File: src/rtl/vga_timing_gen.sv
// vga_timing_gen: 640x480@60 Hz VGA raster timing generator.
//
// Divides the board clock down to the pixel rate and walks a horizontal /
// vertical counter pair across the full raster, including blanking. Sync,
// visible-area and strobe outputs are registered on the same edge as the
// counters, so every output describes the coordinates presented with it.
//
// Optional feature macro: VGA_GAME_TICK_EN
//   defined   -> an 8-bit frame counter produces game_tick every GAME_DIV frames
//   undefined -> no frame counter is built and game_tick is tied to 0
//
// Ports:
//   clk        in   board clock (sole clock)
//   rst        in   synchronous active-high reset
//   pix_en     out  one-clk strobe per pixel step
//   h_cnt      out  pixel column, 0 .. H total - 1
//   v_cnt      out  line number, 0 .. V total - 1
//   hsync      out  horizontal sync, active low
//   vsync      out  vertical sync, active low
//   valid      out  high inside the visible area
//   line_tick  out  one-clk pulse when h_cnt wraps to 0
//   frame_tick out  one-clk pulse when (h_cnt, v_cnt) wraps to (0, 0)
//   game_tick  out  one-clk pulse every GAME_DIV frames
module vga_timing_gen #(
  parameter int unsigned PIX_DIV   = 4,
  parameter int unsigned H_VISIBLE = 640,
  parameter int unsigned H_FP      = 16,
  parameter int unsigned H_SYNC    = 96,
  parameter int unsigned H_BP      = 48,
  parameter int unsigned V_VISIBLE = 480,
  parameter int unsigned V_FP      = 10,
  parameter int unsigned V_SYNC    = 2,
  parameter int unsigned V_BP      = 33,
  parameter int unsigned GAME_DIV  = 1
) (
  input  logic       clk,
  input  logic       rst,
  output logic       pix_en,
  output logic [9:0] h_cnt,
  output logic [9:0] v_cnt,
  output logic       hsync,
  output logic       vsync,
  output logic       valid,
  output logic       line_tick,
  output logic       frame_tick,
  output logic       game_tick
);

  localparam int unsigned CW       = 10;
  localparam int unsigned DW       = 4;
  localparam int unsigned FW       = 8;
  localparam int unsigned H_TOTAL  = H_VISIBLE + H_FP + H_SYNC + H_BP;
  localparam int unsigned V_TOTAL  = V_VISIBLE + V_FP + V_SYNC + V_BP;
  localparam int unsigned HS_START = H_VISIBLE + H_FP;
  localparam int unsigned HS_END   = HS_START + H_SYNC - 1;
  localparam int unsigned VS_START = V_VISIBLE + V_FP;
  localparam int unsigned VS_END   = VS_START + V_SYNC - 1;

  logic [DW-1:0] div_q, div_d;
  logic          pix_en_q, pix_en_d;
  logic [CW-1:0] h_q, h_d;
  logic [CW-1:0] v_q, v_d;
  logic          hsync_q, hsync_d;
  logic          vsync_q, vsync_d;
  logic          valid_q, valid_d;
  logic          line_q, line_d;
  logic          frame_q, frame_d;

  // Pixel divider, raster counters and the decodes of the counters' next values
  always_comb begin
    div_d    = div_q + 1'b1;
    pix_en_d = 1'b0;
    h_d      = h_q;
    v_d      = v_q;
    line_d   = 1'b0;
    frame_d  = 1'b0;

    if (div_q == DW'(PIX_DIV - 1)) begin
      div_d    = '0;
      pix_en_d = 1'b1;
    end

    if (pix_en_q) begin
      if (h_q == CW'(H_TOTAL - 1)) begin
        h_d    = '0;
        line_d = 1'b1;
        if (v_q == CW'(V_TOTAL - 1)) begin
          v_d     = '0;
          frame_d = 1'b1;
        end else begin
          v_d = v_q + 1'b1;
        end
      end else begin
        h_d = h_q + 1'b1;
      end
    end

    // Decoded from next values so they line up with the registered counters
    hsync_d = ~((h_d >= CW'(HS_START)) && (h_d <= CW'(HS_END)));
    vsync_d = ~((v_d >= CW'(VS_START)) && (v_d <= CW'(VS_END)));
    valid_d = (h_d < CW'(H_VISIBLE)) && (v_d < CW'(V_VISIBLE));
  end

  // Timing state registers
  always_ff @(posedge clk) begin
    if (rst) begin
      div_q    <= '0;
      pix_en_q <= 1'b0;
      h_q      <= '0;
      v_q      <= '0;
      hsync_q  <= 1'b1;
      vsync_q  <= 1'b1;
      valid_q  <= 1'b1;
      line_q   <= 1'b0;
      frame_q  <= 1'b0;
    end else begin
      div_q    <= div_d;
      pix_en_q <= pix_en_d;
      h_q      <= h_d;
      v_q      <= v_d;
      hsync_q  <= hsync_d;
      vsync_q  <= vsync_d;
      valid_q  <= valid_d;
      line_q   <= line_d;
      frame_q  <= frame_d;
    end
  end

`ifdef VGA_GAME_TICK_EN
  logic [FW-1:0] fcnt_q, fcnt_d;
  logic          game_q, game_d;

  // Frame counter: fires on the frame strobe that completes GAME_DIV frames
  always_comb begin
    fcnt_d = fcnt_q;
    game_d = 1'b0;
    if (frame_d) begin
      if (fcnt_q == FW'(GAME_DIV - 1)) begin
        fcnt_d = '0;
        game_d = 1'b1;
      end else begin
        fcnt_d = fcnt_q + 1'b1;
      end
    end
  end

  // Frame counter registers
  always_ff @(posedge clk) begin
    if (rst) begin
      fcnt_q <= '0;
      game_q <= 1'b0;
    end else begin
      fcnt_q <= fcnt_d;
      game_q <= game_d;
    end
  end

  assign game_tick = game_q;
`else
  // GAME_DIV has no function without the frame counter
  logic [FW-1:0] unused_game_div;
  assign unused_game_div = FW'(GAME_DIV);
  assign game_tick       = 1'b0;
`endif

  assign pix_en     = pix_en_q;
  assign h_cnt      = h_q;
  assign v_cnt      = v_q;
  assign hsync      = hsync_q;
  assign vsync      = vsync_q;
  assign valid      = valid_q;
  assign line_tick  = line_q;
  assign frame_tick = frame_q;

endmodule

File: config.mk
export PLATFORM = ihp-sg13g2
export DESIGN_NAME = vga_timing_gen
export DESIGN_NICKNAME = d
export VERILOG_FILES = /design/src/rtl/vga_timing_gen.sv
export SDC_FILE = /design/constraint.sdc
export NUM_CORES = 1
export LEC_CHECK = 0
export BUFFER_PORTS_ARGS = -buffer_cell sg13g2_buf_2
export CORE_MARGIN = 25
export CORE_UTILIZATION = 56
export DETAILED_ROUTE_END_ITERATION = 16
export MAX_ROUTING_LAYER = Metal4
export PLACE_DENSITY_LB_ADDON = 0.25
export SLEW_MARGIN = 10
export SYNTH_ARGS = -nofsm -noshare
export SYNTH_HDL_FRONTEND = slang
export SYNTH_SLANG_ARGS = --single-unit
File: constraint.sdc
create_clock -name clk -period 1.5 [get_ports clk]
set_clock_uncertainty 0.05 [all_clocks]
set_input_delay 0.45 -clock clk [delete_from_list [all_inputs] [get_ports clk]]
set_output_delay 0.45 -clock clk [all_outputs]
set_load 0.01 [all_outputs]
## Word level (Yosys, flattened, before mapping)

Cells that the tools add are included.

| cells by class | value |
|---|---|
| $add $sub $neg | 3 |
| order comparisons | 6 |
| equal/unequal tests | 3 |
| muxes and demuxes | 8 |
| bitwise operators | 4 |
| reduce and logical (&&, ||, !) cells | 6 |

Operators with widths:

| cell | count |
|---|---|
| 2-to-1 mux 10 bit | 5 |
| adder 10 x 1 -> 10 bit (second input constant) | 2 |
| == test 10 bit (second input constant) | 2 |
| >= comparator 10 bit (second input constant) | 1 |
| >= comparator 10 x 9 -> 1 bit (second input constant) | 1 |
| <= comparator 10 bit (second input constant) | 1 |
| <= comparator 10 x 9 -> 1 bit (second input constant) | 1 |
| less-than comparator 10 bit (second input constant) | 1 |
| less-than comparator 10 x 9 -> 1 bit (second input constant) | 1 |
| adder 4 x 1 -> 4 bit (second input constant) | 1 |
| == test 4 x 2 -> 1 bit (second input constant) | 1 |
| NOT 1 bit | 4 |
| OR reduction 2 bit | 2 |
| logical AND 1 bit | 3 |
| 2-to-1 mux 1 bit | 3 |
| OR reduction 3 bit | 1 |

| word-level totals | value |
|---|---|
| bits in registers | 30 |
| input bits | 2 |
| word-level logic and storage cells | 39 |

## Logic depth before layout (Yosys ltp)

Gate-level depths: netlist (run 1).

| logic depth | value |
|---|---|
| depth in word-level cells | 7 |
| mapped depth | 7 |

## Least setup slack after synthesis (run 1)

No wires, ideal clock.

| timing path | value |
|---|---|
| path type | reg-to-reg |
| start point | register h_q[7], in the netlist h_cnt[7] |
| end point | register vsync_q, in the netlist vsync |
| setup time | 0.136 ns |
| arrival time | 1.113 ns |
| setup slack | 0.201 ns |
| cell stages (with the launch flop) | 8 |
| path buffers | 2 |
| clock period less this slack | 1.299 ns |
| cell sequence | dfrbpq_1 -> buf_8 -> nand3b_1 -> or4_1 -> buf_4 -> or4_1 -> a21oi_2 -> nand4_1 |

| between the ends | value |
|---|---|
| longest elaborated chain between the ends | 6 |
| elaborated cells on any way between the ends | 7 |

Ends and longest elaborated chain:

| item | line | RTL |
|---|---|---|
| from (decl) | 61 | `logic [CW-1:0] h_q, h_d;` |
| from (signal assigned) | 109 | `h_q <= '0;` |
| from (signal assigned) | 119 | `h_q <= h_d;` |
| == test 10 bit (*) | 84 | `if (h_q == CW'(H_TOTAL - 1)) begin` |
| 2-to-1 mux 10 bit (*) | 84 |  |
| 2-to-1 mux 10 bit (*) | 83 | `if (pix_en_q) begin` |
| >= comparator 10 x 9 -> 1 bit or <= comparator 10 x 9 -> 1 bit (tied branches) | 100 | `vsync_d = ~((v_d >= CW'(VS_START)) && (v_d <= CW'(VS_END)));` |
| logical AND 1 bit (*) | 100 |  |
| NOT 1 bit (*) | 100 |  |
| to (signal assigned) | 122 | `vsync_q <= vsync_d;` |
| to (decl) | 64 | `logic vsync_q, vsync_d;` |

Mark *: on every way between the ends. The rest lies on a longest branch, timed or not.
A chain may end at the register's enable or synchronous reset.

## Worst setup path after layout (run 1)

| timing path | value |
|---|---|
| start point | register pix_en_q, in the netlist pix_en |
| end point | register vsync_q, in the netlist vsync |

| between the ends | value |
|---|---|
| longest elaborated chain between the ends | 4 |
| elaborated cells on any way between the ends | 5 |

Ends and longest elaborated chain:

| item | line | RTL |
|---|---|---|
| from (decl) | 60 | `logic pix_en_q, pix_en_d;` |
| from (signal assigned) | 118 | `pix_en_q <= pix_en_d;` |
| 2-to-1 mux 10 bit (*) | 83 |  |
| >= comparator 10 x 9 -> 1 bit or <= comparator 10 x 9 -> 1 bit (tied branches) | 100 |  |
| logical AND 1 bit (*) | 100 |  |
| NOT 1 bit (*) | 100 |  |

Marked as above.

==> metrics.txt, run 1 <==
Die Width=between 100 and 150 um; r2r endpoint=vsync$_SDFF_PP1_; PwrDens=428.7 nW/um2; crit path time final=1.411 ns; Setup Crit Path Kind=flop to flop; initial drt markers=about 150; clock latency on the worst-skew pair=approximately 0.22 ns; count of cell types in the netlist=32; total global routing overflow=0; Port Buffers=27; max-fanout violation count=0; area of placed instances=3377 um2; root buf cell=buf_4; Psw=about 0.00021 W; cell mode on critical path=nand4_1; Reg-to-Reg Start=pix_en$_SDFF_PP0_; Final setup viols=0; vias in the first global route=1340; flops & latches, synth=30; run status=completed; simple-gate share of the synthesized area=30.35%; Worst setup SP type=flop; global-route wire length before repair=approximately 8.6 mm; Sw Share=between 10 and 15%; syn avg cell area=16.42 um2; hold path depth=1; Slew Limit Headroom=89.19%; antenna violations before repair=0; internal power=0.001306 W; Worst Hold Class=flop to flop; Max VDD drop=5.041 mV; Lkg Pwr=97.55 nW; Design Area, Final=3542 um2; Mapped Area=2923 um2; gr usage total=7.522%; largest area contributor in the netlist=dfrbpq_1; dpl ws=0.1245 ns; Critical Path RT=1.53 ns; crit path capture type=flop; setup tns final=0 ns; max-cap violations=0; Seq/Total Area, Yosys=50.28%; Metal2 usage=14.64%; Post-Synthesis Cells=178; Cell Rows=18; share of cells above drive strength 1=17.39%; Well Taps=0; GR Metal3 Demand/Resource=under 10%; Worst-path clk slew=roughly 0.040 ns; GR Metal4 Demand/Resource=0%; crit-path cells=nand4_1 -> buf_2 -> nor4_2 -> nand4_1 -> o21ai_1 -> nand4_1; Worst Tran Pin Value=0.2710 ns; logic gate share of total power=1.8%; DRC Markers=0; multiplexer area fraction after synthesis=less than 1%; Yosys top cell area share=50.28%; yosys warns=1; final hold vios=0; WHS Endpoint=pix_en$_SDFF_PP0_; power share of the sequential group=71.2%; clock share of power=27.0%; Compound-Gate Fraction of Synth Area=7.511%; routability cong.=0.5989; setup slack after layout=0.08891 ns; diode count=0; RSZ-0062 raised after global routing=false; Overall Power=0.001518 W; Inserted Clock Buffers=9; Worst Path Arrival=around 1.4 ns; worst-case reg-to-reg path depth=6; Via Count=1436; top-count cell post-synth=dfrbpq_1; Max stage delay on crit path=0.24 ns; top_reg_cell synth=dfrbpq_1; DR vias/cell=5.676; Layout area overhead=21.17%; Antenna Violating Nets Remaining=0; CTS sink cnt=30; fin crit share=94.07%; Area contributors post-synth=dfrbpq_1, nor2_1, a21oi_1; FMAX=708.7 MHz; xor and xnor area share after synthesis=5.959%; Routed WL=~5.6 mm; most instantiated cells after synthesis=dfrbpq_1, nor2_1, a21oi_1, nand2_1, nor3_1; WL/cell=22.06 um; Final Slew Violations=0; First-pass DRT Iterations=4; cts hold-fix bufs=0; IO Count=29; Hold Startpoint=div_q[3]$_SDFF_PP0_; clock tree buffer depth=2; Die Y=122.2 um; HPWL after DPL=4.327 mm; core area=4866 um2; CP bufs+invs=1; initial core utilization=about three fifths; flop2flop setup slack=about 0.09 ns; Crit path max-delay family=simple AND/OR/NAND/NOR gates; grt peak-use layer=Metal2; Layout Nets=255; crit path max fanout=7; CP max stage cell=dfrbpq_1; largest net degree at the start of global routing=9; CTS tree=built; die footprint=14940 um2; main combinational cell family by area after synthesis=simple AND/OR/NAND/NOR gates; CTS HTree Levels=3
-- what timing repair did --
action / in CTS / in global routing
setup buffers: 0 / 3
resized for setup: 0 / 1
endpoints found under the setup margin: 0 / 3
-- metrics by stage --
step                utilization (%)  hold WS [ns]  instances
CTS                           72.30        0.2083        250
global placement              69.39        0.1982        239
detailed placement            69.39        0.2006        239
global route                  72.78        0.2149        253
floorplan                         -        0.1895        207
finish                        72.78        0.2070        253
-- layout make-up --
| type | instances | area, um2 |
|---|---|---|
| Sequential cell | 30 | 1470 |
| Fill cell | 232 | 1325 |
| Multi-Input combinational cell | 130 | 1299 |
| Timing Repair Buffer | 43 | 362.9 |
| Tie cell | 31 | 225.0 |
| Clock buffer | 9 | 130.6 |
| Inverter | 8 | 43.55 |
| Clock inverter | 2 | 10.89 |
-- worst register-to-register path, delay by kind of cell, from the launching register on --
kind / cells / stage delay, ns
buf+inv: 1 / 0.14
flops: 1 / 0.24
compound gates: 1 / 0.12
simple gates: 4 / 0.72
-- layer usage --
layer,wire [um],part of all wire [%],up-vias
Metal4,170,3.0,0
Metal3,2325,42,40
Metal1,-,-,763
Metal5,0,0,-
Metal2,3084,55,633
-- layout by cell type (no fill, tap or decap), types with 4 or more instances in the layout --
cell / synthesis / final
a21oi_1: 11 / 11
buf_1: 4 / 15
buf_2: 0 / 28
buf_4: 3 / 9
dfrbpq_1: 30 / 30
inv_1: 8 / 10
nand2_1: 11 / 11
nand2b_1: 4 / 4
nand3_1: 8 / 8
nand4_1: 7 / 7
nor2_1: 26 / 26
nor3_1: 9 / 9
nor4_1: 7 / 7
o21ai_1: 7 / 7
or2_2: 4 / 4
tiehi: 1 / 30
xnor2_1: 6 / 6
xor2_1: 6 / 6
-- power by group through the flow --
stage                     sequential [W]  clock, W  combinational [W]
after floorplan                  0.00109         0          0.0000181
after detailed placement         0.00109         0          0.0000249
final                            0.00108  0.000410          0.0000271
after global placement           0.00109         0          0.0000246
after CTS                        0.00108  0.000423          0.0000251
after global routing             0.00108  0.000458          0.0000314
-- logic make-up (layout without fill, tap and decap cells) --
group / after synthesis / in the layout
simple gates: 95 / 95
flops: 30 / 30
compound gates: 22 / 22
buf+inv: 16 / 62
xor+xnor: 12 / 12
other cells: 2 / 31
mux: 1 / 1
-- registers in the layout (all words and copies together), names as in the netlist --
| signal | count |
|---|---|
| div_q | 4 |
| valid | 1 |
| v_cnt | 10 |
| frame_tick | 1 |
| hsync | 1 |
| h_cnt | 10 |
| line_tick | 1 |
| vsync | 1 |
| pix_en | 1 |
-- how the worst max path moves through the flow --
stage / cells after the start / startpoint / endpoint / slack, ns
2_1_floorplan: 7 / h_cnt[7]$_SDFF_PP0_ / vsync$_SDFF_PP1_ / 0.20
3_3_place_gp: 6 / h_cnt[0]$_SDFF_PP0_ / valid$_SDFF_PP1_ / 0.18
3_5_place_dp: 6 / pix_en$_SDFF_PP0_ / valid$_SDFF_PP1_ / 0.12
4_1_cts: 6 / pix_en$_SDFF_PP0_ / valid$_SDFF_PP1_ / 0.10
5_1_grt: 6 / pix_en$_SDFF_PP0_ / vsync$_SDFF_PP1_ / 0.009
6_report: 6 / pix_en$_SDFF_PP0_ / vsync$_SDFF_PP1_ / 0.09
Power figures use the tool's default switching activity.
==> inputs of run 2 (changes only) <==
Settings changed: ABC_AREA from default to 1, BUFFER_PORTS_ARGS -buffer_cell sg13g2_buf_2 to default, CORE_UTILIZATION 56 to 61, DONT_BUFFER_PORTS from default to 1.
==> run 2 against run 1 <==
Against the previous run: largest cell class unchanged; utilization is 0.60 points higher; count of clock-buffer cells in the layout stayed put; flip-flop and latch count stayed put; register-to-register slack hardly changed; final cell count is 7.1% lower.
==> metrics.txt, run 2 <==
run status=completed (unchanged); most frequent cells in the layout=tiehi, dfrbpq_1, nor2_1, nand2_1, inv_1 (was dfrbpq_1, tiehi, buf_2); Post-Synthesis Cells=187 (was 178); clock tree buffer depth=2 (unchanged); diode count=0 (unchanged); Layout Nets=237 (was 255); fin util=73.38% (was 72.78%); Max VDD drop=4.447 mV (was 5.041 mV); routability cong.=0.6423 (was 0.5989); crit path capture type=flop (unchanged); Max stage delay on crit path=0.24 ns (about the same); most instantiated cells after synthesis=dfrbpq_1, nand2_1, nor2_1 (was dfrbpq_1, nor2_1, a21oi_1, nand2_1, nor3_1); Crit. Startpoint=h_cnt[4]$_SDFF_PP0_ (was pix_en$_SDFF_PP0_); CTS tree=built (unchanged); gr usage total=7.009% (was 7.522%); Layout area overhead=13.04% (was 21.17%); syn avg cell area=14.88 um2 (was 16.42 um2); Area contributors post-synth=dfrbpq_1, nand2_1, nor2_1 (was dfrbpq_1, nor2_1, a21oi_1); top_reg_cell synth=dfrbpq_1 (unchanged); Worst setup SP type=flop (unchanged); Die Y=117.6 um (was 122.2 um); flops & latches, synth=30 (unchanged); Critical Path RT=1.54 ns (was 1.53 ns); Slew Limit Headroom=92.92% (was 89.19%); Routed WL=5.021 mm (was 5.581 mm); crit path time final=1.401 ns (was 1.411 ns); Design Area, Final=3146 um2 (was 3542 um2); share of cells above drive strength 1=11.49% (was 17.39%); Worst Hold Class=input pin to flop (was flop to flop); crit-path cells=nand2_1 -> nor3_2 -> nand3_1 -> nor2_2 -> nand2_1 -> nand2b_1 -> nand3_1 -> nand3_1 -> nand2_1 (was nand4_1 -> buf_2 -> nor4_2 -> nand4_1 -> o21ai_1 -> nand4_1); global-route wire length before repair=7.761 mm (was 8.568 mm); Cell Rows=17 (was 18); CTS sink cnt=30 (unchanged); DRC Markers=0 (unchanged); DR vias/cell=5.460 (was 5.676); fin crit share=93.40% (was 94.07%); die footprint=13820 um2 (was 14940 um2); Mapped Area=2783 um2 (was 2923 um2); Via Count=1283 (was 1436); IO Count=29 (unchanged); Well Taps=0 (unchanged); Worst Path Arrival=1.44 ns (about the same); Inserted Clock Buffers=9 (unchanged); Seq/Total Area, Yosys=52.80% (was 50.28%); largest area contributor in the netlist=dfrbpq_1 (unchanged); vias in the first global route=1261 (was 1340); top-count cell post-synth=dfrbpq_1 (unchanged); total global routing overflow=0 (unchanged); antenna violations before repair=0 (unchanged); FMAX=713.8 MHz (was 708.7 MHz); Final setup viols=0 (unchanged); count of cell types in the netlist=25 (was 32); WL/cell=21.37 um (was 22.06 um); cts hold-fix bufs=0 (unchanged); First-pass DRT Iterations=4 (unchanged); largest net degree at the start of global routing=21 (was 9); Reg-to-Reg Start=h_cnt[4]$_SDFF_PP0_ (was pix_en$_SDFF_PP0_); max-fanout violation count=0 (unchanged); Lkg Pwr=79.35 nW (was 97.55 nW); CTS HTree Levels=3 (unchanged); area of placed instances=3006 um2 (was 3377 um2); final hold vios=0 (unchanged); PwrDens=443.7 nW/um2 (was 428.7 nW/um2); most common cell after layout, fill and taps aside=tiehi; initial core utilization=64.92% (was 60.07%); Worst-path clk slew=0.06 ns (was 0.04 ns); initial drt markers=144 (was 147); Worst Hold Slack=0.2296 ns (was 0.2070 ns); Yosys top cell area share=52.80% (was 50.28%); Antenna Violating Nets Remaining=0 (unchanged); Hold Startpoint=rst (was div_q[3]$_SDFF_PP0_); HPWL after DPL=3.890 mm (was 4.327 mm); Worst Tran Pin Value=0.1776 ns (was 0.2710 ns); yosys warns=1 (unchanged); max-cap violations=0 (unchanged); Die Width=117.6 um (was 122.2 um); Final Slew Violations=0 (unchanged); CP max stage cell=dfrbpq_1 (unchanged); clock latency on the worst-skew pair=0.22 ns (about the same); core area=4287 um2 (was 4866 um2); root buf cell=buf_2 (was buf_4); crit path max fanout=4 (was 7); Port Buffers=0 (was 27); Setup Crit Path Kind=flop to flop (unchanged)
-- run 2: worst paths after layout --
kind / slack [ns] / end / depth (start not counted)
worst max-delay path: 0.1 / valid$_SDFF_PP1_ / 9
worst min-delay path: 0.23 / v_cnt[5]$_SDFF_PP0_ / 1
worst max register to register: 0.1 / valid$_SDFF_PP1_ / 9
worst min register to register: 0.23 / div_q[0]$_SDFF_PP0_ / 1
-- run 2: worst max-delay path, delay by kind of cell, from the launching register on --
family	cells	cell delay, ns
and+or+nand+nor	9	0.98
DFF	1	0.24
-- run 2: kinds of logic (layout without fill, tap and decap cells) --
family	count (synthesis)	after routing	share of synthesized area (%)
AND/OR/NAND/NOR	116	116	35.98
flip-flops	30	30	52.80
buffers and inverters	25	44	5.737
AO/OA/AOI/OAI	13	13	4.433
other	2	31	0.5215
XOR/XNOR	1	1	0.5215
-- run 2: layout make-up --
type                            count  area [um2]
Sequential cell                    30        1471
Multi-Input combinational cell    130        1154
Fill cell                         215        1141
Tie cell                           31       225.0
Inverter                           21       114.3
Timing Repair Buffer               12       88.91
Clock buffer                        9       81.65
Clock inverter                      2       10.89
-- run 2: where the power goes --
group / switching (W) / internal [W] / total, W
Sequential: 0.00000332 / 0.00108 / 0.00108
Combinational: 0.0000182 / 0.00000455 / 0.0000228
Clock: 0.000173 / 0.000121 / 0.000294
-- run 2: metrics by stage --
step,setup WS (ns),std cells,total power (W),setup TNS [ns]
4_1_cts,0.07269,231,0.001405,0
5_1_grt,-0.04542,235,0.001444,-0.05318
6_report,0.09902,235,0.001396,0
3_5_place_dp,0.07663,220,0.001116,0
2_1_floorplan,0.2796,216,0.001115,0
3_3_place_gp,0.1565,220,0.001115,0
-- run 2: timing repair --
item	in CTS	in global routing
endpoints found under the setup margin	0	4
setup buffers	0	4
hold endpoints to repair	0	0
resized for setup	0	5
-- run 2: routing by layer --
layer | track usage [%] | wire, um | vias up
Metal5 | - | 0 | -
Metal4 | 0.1010 | 177 | 0
Metal3 | 7.843 | 2074 | 29
Metal2 | 12.83 | 2769 | 569
Metal1 | - | - | 685
==> inputs of run 3 (changes only) <==
Settings changed: ABC_AREA 1 to default, CORE_MARGIN 25 to default.
==> run 3 against run 2 <==
Against the previous run: sequential share of layout area down 1.8 points; utilization up 0.70 points; critical path depth down 3; die area down 21%; sequential power about the same; via count up 5.7%; largest power group unchanged; register-to-register slack better by 0.03 ns; global-route usage up 2.2 points.
==> metrics.txt, run 3 (synthesized netlist as in run 1, its figures left out) <==
Routed WL=4.775 mm (was 5.021 mm); clock latency on the worst-skew pair=0.23 ns (was 0.22 ns); Worst Path Arrival=1.44 ns (about the same); Die Y=104.2 um (was 117.6 um); Antenna Violating Nets Remaining=0 (unchanged); Final setup viols=0 (unchanged); vias in the first global route=1281 (was 1261); Worst Hold Class=input pin to flop (unchanged); DRC Markers=0 (unchanged); final hold vios=0 (unchanged); total global routing overflow=0 (unchanged); Die Width=104.2 um (was 117.6 um); diode count=0 (unchanged); Final Slew Violations=0 (unchanged); Layout area overhead=11.79% (was 13.04%); Worst-path clk slew=0.05 ns (was 0.06 ns); Worst setup SP type=flop (unchanged); fin crit share=91.62% (was 93.40%); antenna violations before repair=0 (unchanged); WL Metal3=2.046 mm (was 2.074 mm); max-fanout violation count=0 (unchanged); Critical Path RT=1.57 ns (was 1.54 ns); Well Taps=0 (unchanged); die footprint=10860 um2 (was 13820 um2); gr usage total=9.208% (was 7.009%); worst-case reg-to-reg path depth=6 (was 9); crit path capture type=flop (unchanged); run status=completed (unchanged); CTS HTree Levels=3 (unchanged); First-pass DRT Iterations=4 (unchanged); Overall Power=0.001380 W (was 0.001396 W); share of cells above drive strength 1=6.987% (was 11.49%); largest net degree at the start of global routing=29 (was 21); Cell Rows=17 (unchanged); core area=4411 um2 (was 4287 um2); most frequent cells in the layout=dfrbpq_1, tiehi, nor2_1 (was tiehi, dfrbpq_1, nor2_1, nand2_1, inv_1); PwrDens=422.4 nW/um2 (was 443.7 nW/um2); DR vias/cell=5.921 (was 5.460); Setup Crit Path Kind=flop to flop (unchanged); WL/cell=20.85 um (was 21.37 um); Metal2 WL=2.492 mm (was 2.769 mm); CTS tree=built (unchanged); Slew Limit Headroom=89.39% (was 92.92%); area of placed instances=3168 um2 (was 3006 um2); root buf cell=buf_2 (unchanged); initial drt markers=158 (was 144); initial core utilization=66.27% (was 64.92%); fillers=208 (was 215); Worst Tran Pin Value=0.2660 ns (was 0.1776 ns); clock tree buffer depth=2 (unchanged); Max VDD drop=4.027 mV (was 4.447 mV); CTS sink cnt=30 (unchanged); Lkg Pwr=81.63 nW (was 79.35 nW); max-cap violations=0 (unchanged); IO Count=29 (unchanged); Via Count=1356 (was 1283); crit path max fanout=7 (was 4); HPWL after DPL=3.732 mm (was 3.890 mm); Inserted Clock Buffers=9 (unchanged); RSZ-0062 raised after global routing=false; global-route wire length before repair=7.653 mm (was 7.761 mm); setup tns final=0 ns (unchanged); wire length on Metal4=237 um (was 177 um); hold path depth=1 (unchanged); FMAX=727.7 MHz (was 713.8 MHz); crit path time final=1.374 ns (was 1.401 ns); routability cong.=0.6003 (was 0.6423); Design Area, Final=3268 um2 (was 3146 um2); Layout Nets=231 (was 237); Port Buffers=0 (unchanged)
==> run 3: changes by cell type in the layout (fill, tap and decap cells not counted), sizes merged, moves of 6 or more <==
cell / change
a21oi: +6
buf: +7
inv: -13
nand2: -24
nor2: -8
nor4: +7
or2: +6
xor2: +6
==> run 3: through the flow <==
| stage | hold WS [ns] | utilization, % | setup slack [ns] | instances |
|---|---|---|---|---|
| 2_1_floorplan | 0.1895 | - | 0.2011 | 207 |
| 3_3_place_gp | 0.1937 | 71.82 | 0.1689 | 217 |
| 3_5_place_dp | 0.2032 | 71.82 | 0.1456 | 217 |
| 4_1_cts | 0.2107 | 73.92 | 0.08826 | 228 |
| 5_1_grt | 0.1898 | 74.08 | 0.04516 | 229 |
| 6_report | 0.2163 | 74.08 | 0.1257 | 229 |
==> run 3: final cells by class <==
type,instances,area (um2),share of cell area [%]
Sequential cell,30,1470,44.97
Inverter,8,43.55,1.333
Clock buffer,9,81.65,2.499
Timing Repair Buffer,19,137.9,4.220
Multi-Input combinational cell,130,1299,39.76
Tie cell,31,225.0,6.885
Clock inverter,2,10.89,0.3331
==> run 3: timing repair <==
item	in CTS	in global routing
gates resized for setup	0	0
endpoints found under the setup margin	0	3
hold buffers	0	0
setup buffers	0	1
==> run 3: worst max-delay path: stages (launching register included) <==
cell      delay [ns]
dfrbpq_1        0.27
nand2_1         0.19
or4_1           0.32
buf_1           0.13
o21ai_1         0.12
mux2_1          0.14
nor2_1          0.04
==> run 3: path summary, 6_finish.rpt <==
path / from / end / slack [ns]
min reg2reg: div_q[3]$_SDFF_PP0_ / pix_en$_SDFF_PP0_ / 0.22
min: rst / div_q[0]$_SDFF_PP0_ / 0.22
max: h_cnt[3]$_SDFF_PP0_ / v_cnt[3]$_SDFF_PP0_ / 0.13
max reg2reg: h_cnt[3]$_SDFF_PP0_ / v_cnt[3]$_SDFF_PP0_ / 0.13
==> run 3: where the power goes <==
group	total [W]	switching (W)	internal, W
Combinational	0.0000165	0.0000130	0.00000340
Sequential	0.00108	0.00000310	0.00107
Clock	0.000287	0.000166	0.000121
==> run 3: routing by layer <==
| metal | vias to the layer above | share of wire [%] | global-route usage (%) |
|---|---|---|---|
| Metal5 | - | 0 | - |
| Metal4 | 0 | 5.0 | 0 |
| Metal1 | 708 | - | - |
| Metal2 | 605 | 52 | 18.12 |
| Metal3 | 43 | 43 | 9.424 |
